<file path="src/rtl/pipe_pkg.sv">
// Shared pipeline definitions: NOP/bubble encoding, stage-bundle layouts and
// the control encoding for a single pipeline entry register.
package pipe_pkg;

  localparam logic [31:0] PIPE_NOP = 32'h0000_0000;

  localparam int unsigned INSTR_W = 32;
  localparam int unsigned PC_W    = 32;
  localparam int unsigned REG_W   = 32;
  localparam int unsigned CTRL_W  = 16;

  // IF/ID: {pc, instr}
  localparam int unsigned FD_INSTR_LSB = 0;
  localparam int unsigned FD_PC_LSB    = FD_INSTR_LSB + INSTR_W;
  localparam int unsigned FD_W         = FD_PC_LSB + PC_W;

  // ID/EX: {ctrl, rs2, rs1, pc}
  localparam int unsigned DE_PC_LSB   = 0;
  localparam int unsigned DE_RS1_LSB  = DE_PC_LSB + PC_W;
  localparam int unsigned DE_RS2_LSB  = DE_RS1_LSB + REG_W;
  localparam int unsigned DE_CTRL_LSB = DE_RS2_LSB + REG_W;
  localparam int unsigned DE_W        = DE_CTRL_LSB + CTRL_W;

  // EX/MEM: {ctrl, store data, alu result}
  localparam int unsigned EM_ALU_LSB  = 0;
  localparam int unsigned EM_STD_LSB  = EM_ALU_LSB + REG_W;
  localparam int unsigned EM_CTRL_LSB = EM_STD_LSB + REG_W;
  localparam int unsigned EM_W        = EM_CTRL_LSB + CTRL_W;

  // MEM/WB: {ctrl, writeback value}
  localparam int unsigned MW_WB_LSB   = 0;
  localparam int unsigned MW_CTRL_LSB = MW_WB_LSB + REG_W;
  localparam int unsigned MW_W        = MW_CTRL_LSB + CTRL_W;

  typedef enum logic [1:0] {
    ENT_HOLD  = 2'd0,
    ENT_LOAD  = 2'd1,
    ENT_CLEAR = 2'd2
  } entry_op_e;

endpackage

</file>
<file path="src/rtl/pipe_entry.sv">
// One valid+payload register. LOAD captures d_i, CLEAR reloads the bubble
// value and drops valid, HOLD keeps contents.
module pipe_entry
  import pipe_pkg::*;
#(
  parameter int unsigned     W       = 32,
  parameter logic [W-1:0]    RST_VAL = '0
) (
  input  logic          CLK,
  input  logic          RST,
  input  entry_op_e     op_i,
  input  logic [W-1:0]  d_i,
  output logic          valid_o,
  output logic [W-1:0]  data_o
);

  logic         valid_q, valid_d;
  logic [W-1:0] data_q, data_d;

  always_comb begin
    valid_d = valid_q;
    data_d  = data_q;
    unique case (op_i)
      ENT_LOAD: begin
        valid_d = 1'b1;
        data_d  = d_i;
      end
      ENT_CLEAR: begin
        valid_d = 1'b0;
        data_d  = RST_VAL;
      end
      default: ;
    endcase
  end

  always_ff @(posedge CLK or posedge RST) begin
    if (RST) begin
      valid_q <= 1'b0;
      data_q  <= RST_VAL;
    end else begin
      valid_q <= valid_d;
      data_q  <= data_d;
    end
  end

  assign valid_o = valid_q;
  assign data_o  = data_q;

endmodule

</file>
<file path="src/rtl/elastic_pipe_stage.sv">
// Elastic pipeline stage register: valid/ready handshake, optional 2-entry
// skid, flush-to-bubble, hard stall and a saturating backpressure counter.
module elastic_pipe_stage
  import pipe_pkg::*;
#(
  parameter int unsigned        DATA_W     = 32,
  parameter logic [DATA_W-1:0]  BUBBLE_VAL = DATA_W'(PIPE_NOP),
  parameter int unsigned        SKID       = 1,
  parameter int unsigned        CNT_W      = 16
) (
  input  logic              CLK,
  input  logic              RST,
  input  logic              flush,
  input  logic              stall,
  input  logic              in_valid,
  output logic              in_ready,
  input  logic [DATA_W-1:0] in_data,
  output logic              out_valid,
  input  logic              out_ready,
  output logic [DATA_W-1:0] out_data,
  output logic [1:0]        occupancy,
  output logic [CNT_W-1:0]  bp_cnt
);

  entry_op_e         main_op, skid_op;
  logic [DATA_W-1:0] main_d;
  logic              main_valid, skid_valid;
  logic [DATA_W-1:0] main_data, skid_data;
  logic              accept, emit;
  logic [CNT_W-1:0]  bp_cnt_q, bp_cnt_d;

  assign out_valid = main_valid & ~stall;
  assign out_data  = main_data;
  assign accept    = in_valid & in_ready & ~flush;
  assign emit      = out_valid & out_ready;
  assign occupancy = {1'b0, main_valid} + {1'b0, skid_valid};

  // Stall needs no explicit branch: it forces accept and emit low, so every
  // entry falls through to HOLD.
  always_comb begin
    main_op = ENT_HOLD;
    skid_op = ENT_HOLD;
    main_d  = in_data;
    if (flush) begin
      main_op = ENT_CLEAR;
      skid_op = ENT_CLEAR;
    end else if (SKID != 0) begin
      if (emit) begin
        if (skid_valid) begin
          main_op = ENT_LOAD;
          main_d  = skid_data;
          skid_op = ENT_CLEAR;
        end else if (accept) begin
          main_op = ENT_LOAD;
        end else begin
          main_op = ENT_CLEAR;
        end
      end else if (accept) begin
        if (main_valid) skid_op = ENT_LOAD;
        else            main_op = ENT_LOAD;
      end
    end else begin
      if (accept)    main_op = ENT_LOAD;
      else if (emit) main_op = ENT_CLEAR;
    end
  end

  pipe_entry #(.W(DATA_W), .RST_VAL(BUBBLE_VAL)) u_main (
    .CLK     (CLK),
    .RST     (RST),
    .op_i    (main_op),
    .d_i     (main_d),
    .valid_o (main_valid),
    .data_o  (main_data)
  );

  if (SKID != 0) begin : g_skid
    logic in_ready_q, in_ready_d;

    pipe_entry #(.W(DATA_W), .RST_VAL(BUBBLE_VAL)) u_skid (
      .CLK     (CLK),
      .RST     (RST),
      .op_i    (skid_op),
      .d_i     (in_data),
      .valid_o (skid_valid),
      .data_o  (skid_data)
    );

    // Registered copy of "skid will be empty", so in_ready never sees out_ready.
    assign in_ready_d = ~((skid_op == ENT_LOAD) | ((skid_op == ENT_HOLD) & skid_valid));

    always_ff @(posedge CLK or posedge RST) begin
      if (RST) in_ready_q <= 1'b1;
      else     in_ready_q <= in_ready_d;
    end

    assign in_ready = ~stall & in_ready_q;
  end else begin : g_noskid
    assign skid_valid = 1'b0;
    assign skid_data  = BUBBLE_VAL;
    assign in_ready   = ~stall & (~main_valid | out_ready);
  end

  always_comb begin
    bp_cnt_d = bp_cnt_q;
    if (((stall & ~flush) | (out_valid & ~out_ready)) && (bp_cnt_q != '1))
      bp_cnt_d = bp_cnt_q + 1'b1;
  end

  always_ff @(posedge CLK or posedge RST) begin
    if (RST) bp_cnt_q <= '0;
    else     bp_cnt_q <= bp_cnt_d;
  end

  assign bp_cnt = bp_cnt_q;

endmodule
</file>
<file path="config.mk">
export PLATFORM = ihp-sg13g2
export DESIGN_NAME = elastic_pipe_stage
export DESIGN_NICKNAME = d
export VERILOG_FILES = /design/src/rtl/pipe_pkg.sv /design/src/rtl/pipe_entry.sv /design/src/rtl/elastic_pipe_stage.sv
export SDC_FILE = /design/constraint.sdc
export NUM_CORES = 1
export LEC_CHECK = 0
export ABC_AREA = 1
export BUFFER_PORTS_ARGS = -buffer_cell sg13g2_buf_2
export CAP_MARGIN = 20
export CORE_ASPECT_RATIO = 1.4
export CORE_UTILIZATION = 50
export CTS_BUF_LIST = sg13g2_buf_4 sg13g2_buf_8
export DETAILED_ROUTE_END_ITERATION = 10
export HOLD_SLACK_MARGIN = 0.06
export PLACE_DENSITY_LB_ADDON = 0.15
export SYNTH_ARGS = -nofsm -noshare
export SYNTH_HDL_FRONTEND = slang
export SYNTH_SLANG_ARGS = --single-unit
</file>
<file path="constraint.sdc">
create_clock -name CLK -period 1.9 [get_ports CLK]
set_clock_uncertainty 0.2 [all_clocks]
set_input_delay 0.095 -clock CLK [delete_from_list [all_inputs] [get_ports CLK]]
set_output_delay 0.095 -clock CLK [all_outputs]
set_load 0.01 [all_outputs]
</file>
==> impl_metrics.toml, run 1 <==
[timing]
worstMarginPinSlew_ns = 0.246
drv_fanout = 1
period_minus_slack_ns = 1.77
period_share_pct = 93.0
final-setup-viol-count = 0
max_freq_mhz = 566
relSlewSlack_pct = 90.2
maxSlewViolCount = 0
hold_viol = 0
whs_ns = 0.0894

[outcome]
status = "finished with violations"
failed_checks = "fanout limit"

[yosys]
syn_inst = 450
ys_types = 19
syn-num-nets = 488
syn_avg_cell_area_um2 = 15.8
ys.warnings.count = 1
seq_area_frac_synth_pct = 57.3
ys_ff_latch = 83
syn-cell-area_mm2 = 0.00710

[power_and_ir_drop]
total_power_w = 0.00439
seqPwrFrac_pct = 61.2
clockPowerShare_pct = 25.8
p_int_w = 0.00354
power_density_mw_per_mm2 = 469
power.leakage_nw = 330
power.switching_w = 0.000843
ir_drop_mv = 3.93
sw_frac_of_total_pct = 19.2
combPwrFrac_pct = 13.1

[detailed_routing]
wl_metal2_um = 8420
via_per_inst = 5.53
routed-wl-metal4_um = 309
route.detailed.drc = 0
wl_per_cell_um = 22.8
drt-pass1-iter-count = 4
vias = 3586
wl_um = 14800
ant_nets = 0
first_iter_violations = 163
metal3_length_um = 6040

[cells_and_area]
layout_commonest_cell = "o21ai_1"
finalNetCount = 675
drive_gt1_share_pct = 19.4
antennaDiodeCount = 0
mostFrequentLayoutCells = "99 x o21ai_1, 98 x buf_2, 86 x nand2_1"
synthToLayoutAreaGrowth_pct = 31.7
fin_util_pct = 68.5
fillers = 682
final_cells = 648

[floorplan]
placementRows = 36
dieArea_mm2 = 0.0239
dieHeight_um = 176
die_w_um = 136
taps = 0
core_mm2 = 0.0137
io_pins = 90
initial_utilization_pct = 52.0

[worst_setup_path]
crit_fanout = 8
r2r_cells = 10
rr_endpoint = "bp_cnt[1]"
r2r-start = "bp_cnt[2]"
crit_arrival_ns = 1.79
path_class = "register to register"
end_kind = "register"
critPathLaunchType = "register"
r2r_slack_ns = 0.13
required_ns = 1.92

[cts]
clock_path_buffers = 2
cts_tree = "built"
cts_sinks = 83
cts.clk_slew.worst_paths_ns = 0.04
insertion_delay_ns = 0.34
cts_made_buffers = 17
htree_levels = 4
clock-root-buffer = "buf_4"

[global_route]
grt_pass1_wl_um = 23600
grt_max_degree = 17
antenna_found_initial = 0
grt_pass1_vias = 3760
grtUsageTotal_pct = 8.83
grt.overflow.total = 0

[worst_hold_path]
hold_depth = 2
min_from = "u_main.data_o[26]"
worstHoldPathType = "register to register"
min_to = "u_main.data_o[26]"

[flow_run]
cap_viol_max_count = 0

[place]
dpl.hpwl_um = 10800
numPortBuffers = 89
placed_cells = 574
place.gp.congestion = 0.489
[worst max-delay path, stage by stage, from the launching register on]
cell      delay (ns)
dfrbpq_1        0.22
inv_1           0.07
nor3_2          0.10
nand4_1         0.16
nor3_2          0.12
nand4_1         0.21
nor3_2          0.14
nand3_1         0.11
buf_1           0.16
nand3_1         0.06
nand2_1         0.07
[Yosys cell counts]
cell,count,share of area [%]
inv_2,1,0.10
buf_1,21,2.1
buf_4,2,0.41
nor3_2,3,0.69
nor2b_1,4,0.51
nand4_1,3,0.46
nand3_1,38,4.9
dfrbpq_1,83,57
inv_1,53,4.1
xor2_1,4,0.82
xnor2_1,5,1.0
nand2_1,86,8.8
nand2b_1,32,4.1
buf_8,1,0.33
o21ai_1,99,13
a21oi_1,3,0.38
nand2_2,2,0.31
a22oi_1,1,0.15
nor2_1,9,0.92
[stage by stage]
step / setup TNS, ns / instance area (um2) / setup slack [ns]
floorplan: 0 / 7100 / 0.0353
global placement: 0 / 8150 / 0.0771
detailed placement: 0 / 8150 / 0.0294
CTS: 0 / 9320 / 0.0462
global route: -0.103 / 9350 / -0.0168
finish: 0 / 9350 / 0.132
[sequential cells by signal, summed over array words and instances, names as in the netlist]
register and cells:
bp_cnt 16, g_skid.in_ready_q 1, g_skid.u_skid.data_o 32, g_skid.u_skid.valid_o 1, u_main.data_o 32, u_main.valid_o 1
[cells by family (layout without fill, tap and decap cells)]
logic type / Yosys count / in the layout / share of synthesized area [%]
simple gates: 177 / 177 / 20.6
compound gates: 103 / 103 / 13.2
flops: 83 / 83 / 57.3
buf+inv: 78 / 276 / 7.06
xor+xnor: 9 / 9 / 1.84
[metal layers]
| metal | part of all wire (%) | GRT usage, % | up-vias |
|---|---|---|---|
| Metal1 | - | - | 1907 |
| Metal2 | 57 | 23.5 | 1603 |
| Metal3 | 41 | 12.8 | 74 |
| Metal4 | 2.1 | 0.0379 | 2 |
| Metal5 | 0.014 | 0 | - |
[power groups by stage]
| stage | Sequential [W] | Combinational [W] | Clock, W |
|---|---|---|---|
| after floorplan | 0.00272 | 0.000258 | 0 |
| after global placement | 0.00270 | 0.000508 | 0 |
| after detailed placement | 0.00270 | 0.000513 | 0 |
| after CTS | 0.00268 | 0.000576 | 0.00115 |
| after global routing | 0.00269 | 0.000638 | 0.00122 |
| final | 0.00268 | 0.000573 | 0.00113 |
[final cells by class]
cell class / count / area, um2 / share of cell area, %
sequential: 83 / 4070 / 43.5
multi-input combinational: 289 / 2540 / 27.2
timing repair buffer: 192 / 1980 / 21.2
clock buffer: 17 / 392 / 4.19
inverter: 54 / 303 / 3.24
clock inverter: 13 / 70.8 / 0.757
[repair_timing]
item / 4_1_cts / 5_1_grt
setup endpoints to repair: 3 / 60
setup buffers: 0 / 1
hold buffers: 43 / 0
endpoints found under the hold margin: 86 / 0
pin swaps: 0 / 0
resized for setup: 1 / 9
[worst max-delay path by stage]
stage,endpoint,startpoint,cells past startpoint
floorplan,bp_cnt[9],bp_cnt[0],10
global placement,u_main.data_o[1],u_main.valid_o,12
detailed placement,u_main.data_o[2],u_main.valid_o,12
CTS,g_skid.u_skid.data_o[31],u_main.valid_o,11
global route,bp_cnt[7],bp_cnt[2],10
finish,bp_cnt[1],bp_cnt[2],10
(Power assumes the default switching activity.)
==> inputs of run 2 (changes only) <==
Settings changed: CAP_MARGIN 20 to not set, CORE_UTILIZATION 50 to 49, CTS_BUF_LIST sg13g2_buf_4 sg13g2_buf_8 to sg13g2_buf_16.
==> run 2 against run 1 <==
Against the previous run:
- critical path depth rose by 2
- combinational power fell by 2%
- non-clock buffer count fell by 3
- clock-buffer cell count did not move
- the run still ends with fanout limit unresolved
- first-iteration DRC count rose by 1.2%
- power rose by 17%
- clock power rose by 65%
==> impl_metrics.toml, run 2 (same netlist as run 1, synthesis figures left out) <==
[floorplan]
dieHeight_um = 177
placementRows = 37
dieArea_mm2 = 0.0243
core_mm2 = 0.0142
initial_utilization_pct = 50.1
die_w_um = 137
taps = 0
io_pins = 90

[worst_setup_path]
path_cells = "nand2_2 > nor3_2 > nand4_1 > buf_2 > nor3_2 > nand4_1 > nor2_1 > nand3_1 > nand2_2 > buf_4 > nand3_1 > nand2_1"
crit_arrival_ns = 1.72
critPathLaunchType = "register"
path_buf_inv = 2
slowest_delay_ns = 0.21
end_kind = "register"
path_class = "register to register"
r2r-start = "bp_cnt[1]"
crit_fanout = 8
slowest_stage = "dfrbpq_2"
required_ns = 1.79
cp_top_family = "simple AND/OR/NAND/NOR gates"
crit_start = "bp_cnt[1]"

[detailed_routing]
wl_per_cell_um = 23.7
ant_nets = 0
wl_um = 15300
first_iter_violations = 165
via_per_inst = 5.56
vias = 3583
route.detailed.drc = 0
drt-pass1-iter-count = 4

[global_route]
grt.overflow.total = 0
grtUsageTotal_pct = 8.73
grt_pass1_wl_um = 23800
grt_max_degree = 17
grt_pass1_vias = 3636
antenna_found_initial = 0

[power_and_ir_drop]
power_density_mw_per_mm2 = 530
power.leakage_nw = 350
sw_frac_of_total_pct = 18.2
seqPwrFrac_pct = 52.5
ir_drop_mv = 7.33
clockPowerShare_pct = 36.5
p_int_w = 0.00420
total_power_w = 0.00513
power.switching_w = 0.000935
combPwrFrac_pct = 11.0

[place]
dpl.hpwl_um = 11300
numPortBuffers = 89
placed_cells = 567
place.gp.congestion = 0.500

[timing]
hold_viol = 0
final-setup-viol-count = 0
worstMarginPinSlew_ns = 0.329
period_minus_slack_ns = 1.82
maxSlewViolCount = 0
period_share_pct = 96.0
max_freq_mhz = 548
relSlewSlack_pct = 86.9
drv_fanout = 1

[cts]
htree_levels = 4
insertion_delay_ns = 0.21
clock_path_buffers = 2
cts_made_buffers = 17
cts.clk_slew.worst_paths_ns = 0.02
cts_sinks = 83
cts_tree = "built"
clock-root-buffer = "buf_16"

[cells_and_area]
mostFrequentLayoutCells = "99 x o21ai_1, 99 x buf_2, 86 x nand2_1"
finalNetCount = 672
drive_gt1_share_pct = 20.6
antennaDiodeCount = 0
final_cells = 645
synthToLayoutAreaGrowth_pct = 36.5

[outcome]
status = "finished with violations"
failed_checks = "fanout limit"

[worst_hold_path]
min_from = "u_main.data_o[14]"
worstHoldPathType = "register to register"

[flow_run]
cap_viol_max_count = 0
run 2: worst paths after layout:
check / endpoint / cells after the start / slack [ns]
max: bp_cnt[2] / 12 / 0.08
max reg2reg: bp_cnt[2] / 12 / 0.08
min in group asynchronous: bp_cnt[5] / 3 / 0.30
max in group asynchronous: u_main.data_o[12] / 5 / 0.67
min: u_main.data_o[14] / 2 / 0.09
min reg2reg: u_main.data_o[14] / 2 / 0.09
run 2: what timing repair did:
action | CTS | global route
hold buffers | 36 | 0
pin swaps | 1 | 2
endpoints found under the setup margin | 10 | 53
endpoints found under the hold margin | 69 | 0
setup buffers | 3 | 9
gates resized for setup | 0 | 10
run 2: layout make-up:
class,instances,area (um2)
Inverter,54,299
Timing Repair Buffer,189,1940
Multi-Input combinational cell,289,2530
Fill cell,712,4480
Sequential cell,83,4070
Clock inverter,13,70.8
Clock buffer,17,771
run 2: worst register-to-register path, stage delays in order (launching register included):
cell	delay, ns
dfrbpq_2	0.21
nand2_2	0.08
nor3_2	0.09
nand4_1	0.10
buf_2	0.12
nor3_2	0.09
nand4_1	0.14
nor2_1	0.13
nand3_1	0.16
nand2_2	0.10
buf_4	0.14
nand3_1	0.09
nand2_1	0.05
run 2: power by group through the flow:
stage	Combinational (W)	Sequential, W	Clock (W)
after floorplan	0.000258	0.00272	0
after global placement	0.000501	0.00270	0
after detailed placement	0.000508	0.00271	0
after CTS	0.000559	0.00269	0.00190
after global routing	0.000625	0.00271	0.00195
final	0.000564	0.00270	0.00187
run 2: per-layer routing:
metal / global-route usage [%] / vias up / routed length (um)
Metal5: 0 / - / 3
Metal4: 0 / 2 / 343
Metal3: 12.9 / 65 / 6150
Metal2: 23.0 / 1612 / 8790
Metal1: - / 1904 / -
run 2: per-stage QoR:
stage          setup TNS, ns  util (%)  hold WS, ns  instance area, um2  setup WS, ns
6_report                   0      68.4       0.0880                9690        0.0751
5_1_grt              -0.0979      68.4        0.102                9690       -0.0250
4_1_cts                    0      67.7       0.0772                9590        0.0477
3_5_place_dp         -0.0306      57.4       0.0685                8130      -0.00792
3_3_place_gp               0      57.4       0.0681                8130        0.0762
2_1_floorplan              0         -     -0.00561                7100        0.0353
==> inputs of run 3 (changes only) <==
Settings changed: ABC_AREA 1 to not set, CORE_UTILIZATION 49 to 51.
==> run 3 against run 2 <==
Against the previous run:
- the flow still finishes with violations (fanout limit)
- synthesized area rose by 13%
- wire length rose by 14%
- via count rose by 17%
- clock power barely moved
- hold slack improved by 0.0063 ns
- core utilization fell by 0.44 points
- combinational power fell by 21%
- die area rose by 6.8%
==> impl_metrics.toml, run 3 <==
[worst_setup_path]
r2r_slack_ns = 0.32
r2r_cells = 7
end_kind = "register"
rr_endpoint = "u_main.data_o[22]"
critPathLaunchType = "register"
crit_fanout = 8
path_class = "register to register"
r2r-start = "u_main.valid_o"
crit_arrival_ns = 1.46
required_ns = 1.78

[worst_hold_path]
min_to = "g_skid.u_skid.data_o[17]"
worstHoldPathType = "register to register"
min_from = "g_skid.u_skid.data_o[17]"
hold_depth = 2

[global_route]
grt_pass1_wl_um = 27500
grt.overflow.total = 0
gr-max-usage-layer = "Metal2"
antenna_found_initial = 0
grt_max_degree = 17
use_metal4_pct = 0.283
grtUsagemetal2_pct = 25.2
grt_pass1_vias = 4186
grtUsageTotal_pct = 9.36
use_metal3_pct = 13.3

[yosys]
ys.flop_type = "dfrbpq_1"
synthTopCellsByArea = "dfrbpq_1 51%, o21ai_1 7.9%, or4_1 5.8%, a21o_1 5.7%, nand4_1 5.0%"
ys_ff_latch = 83
yosysMostFrequentCell = "dfrbpq_1"
ys_types = 32
ys.warnings.count = 1
syn-num-nets = 514
seq_area_frac_synth_pct = 50.6
syn-cell-area_mm2 = 0.00804
syn_avg_cell_area_um2 = 16.9
synth.top_cell.area_share_pct = 50.6
yosysTopAreaCell = "dfrbpq_1"
synthTopCellsByCount = "83 x dfrbpq_1, 70 x o21ai_1, 40 x nand2_1"
syn_inst = 476

[cells_and_area]
multi_input_area_mm2 = 0.00326
fillers = 765
finalNetCount = 684
antennaDiodeCount = 0
drive_gt1_share_pct = 18.0
regArea_mm2 = 0.00407
layout_commonest_cell = "buf_2"
mostFrequentLayoutCells = "90 x buf_2, 83 x dfrbpq_1, 75 x buf_1"
synthToLayoutAreaGrowth_pct = 28.2

[power_and_ir_drop]
total_power_w = 0.00491
seqPwrFrac_pct = 52.4
power_density_mw_per_mm2 = 476
power.switching_w = 0.000880
ir_drop_mv = 5.71
clockPowerShare_pct = 38.5
power.leakage_nw = 368
sw_frac_of_total_pct = 17.9
combPwrFrac_pct = 9.0
p_int_w = 0.00403

[timing]
rsz0062_at_grt = "no"
setup_tns_ns = 0
worstMarginPinSlew_ns = 0.330
drv_fanout = 1
relSlewSlack_pct = 86.9
period_minus_slack_ns = 1.58
whs_ns = 0.0943
hold_viol = 0
max_freq_mhz = 633
maxSlewViolCount = 0
period_share_pct = 83.1
final-setup-viol-count = 0

[cts]
clock_path_buffers = 2
clock-root-buffer = "buf_16"
cts_tree = "built"
cts_made_buffers = 17
insertion_delay_ns = 0.21
cts_sinks = 83
cts.clk_slew.worst_paths_ns = 0.02
htree_levels = 4
cts_setup_buffers = 0

[detailed_routing]
vias = 4199
drt-pass1-iter-count = 4
wl_um = 17500
via_per_inst = 6.39
wl_per_cell_um = 26.6
first_iter_violations = 281
route.detailed.drc = 0
ant_nets = 0

[floorplan]
die_w_um = 141
placementRows = 38
initial_utilization_pct = 53.0
dieArea_mm2 = 0.0259
taps = 0
io_pins = 90
dieHeight_um = 184
core_mm2 = 0.0152

[outcome]
failed_checks = "fanout limit"
status = "finished with violations"

[place]
dpl.hpwl_um = 13000
numPortBuffers = 89
place.gp.congestion = 0.490

[flow_run]
cap_viol_max_count = 0
==> run 3: cell types whose count changed after synthesis, moves of 14 or more <==
| cell | delta |
|---|---|
| nand4_1 | +34 |
| buf_2 | +25 |
| inv_1 | -14 |
| or4_1 | +32 |
| nand2_1 | -46 |
| o21ai_1 | -29 |
| a21o_1 | +36 |
| nand2b_1 | -29 |
==> run 3: worst max path at each step <==
stage / slack [ns] / cells after the start / start / to
2_1_floorplan: 0.61 / 6 / bp_cnt[1] / bp_cnt[10]
3_3_place_gp: 0.40 / 6 / u_main.valid_o / u_main.data_o[8]
3_5_place_dp: 0.34 / 7 / u_main.valid_o / u_main.data_o[22]
4_1_cts: 0.33 / 7 / u_main.valid_o / u_main.data_o[22]
5_1_grt: 0.18 / 7 / u_main.valid_o / u_main.data_o[23]
6_report: 0.32 / 7 / u_main.valid_o / u_main.data_o[22]
==> run 3: power by group through the flow <==
stage	sequential (W)	clock, W	combinational, W
after floorplan	0.00260	0	0.000221
after global placement	0.00259	0	0.000396
after detailed placement	0.00259	0	0.000403
after CTS	0.00257	0.00191	0.000446
after global routing	0.00258	0.00198	0.000486
final	0.00257	0.00189	0.000443
==> run 3: per-layer routing <==
metal | part of all wire, % | wire, um | up-vias
Metal1 | - | - | 2108
Metal2 | 54 | 9480 | 1953
Metal3 | 41 | 7230 | 135
Metal4 | 4.2 | 740 | 3
Metal5 | 0.19 | 34 | -
==> run 3: area by class of cell <==
cell class              count  area share (%)
clock buffers              17            7.48
clock inverters            13           0.687
inverters                  40            2.15
multi-input cells         305            31.6
flip-flops and latches     83            39.5
repair buffers            199            18.6
==> run 3: kinds of logic after synthesis <==
logic type,Yosys count,synth area share (%)
and+or+nand+nor,177,22.7
DFF,83,50.6
muxes,11,2.51
AOI/OAI and AO/OA,113,14.6
buffers and inverters,88,8.89
xor gates and xnor gates,4,0.722
==> run 3: what timing repair did <==
| item | in CTS | in global routing |
|---|---|---|
| hold buffers | 34 | 0 |
| resized for setup | 0 | 0 |
| hold endpoints to repair | 69 | 0 |
==> run 3: critical path, stage by stage (launching register included) <==
cell and delay [ns]:
dfrbpq_1 0.24, nand2_1 0.21, o21ai_1 0.11, buf_1 0.16, buf_1 0.16, buf_1 0.18
nand4_1 0.13, o21ai_1 0.06
==> run 3: through the flow <==
step / instance area, um2 / instances / utilization, % / setup WS [ns]
2_1_floorplan: 8040 / 476 / - / 0.608
3_5_place_dp: 8910 / 593 / 58.7 / 0.336
5_1_grt: 10300 / 657 / 67.9 / 0.181
3_3_place_gp: 8910 / 593 / 58.7 / 0.399
6_report: 10300 / 657 / 67.9 / 0.320
4_1_cts: 10300 / 657 / 67.9 / 0.332
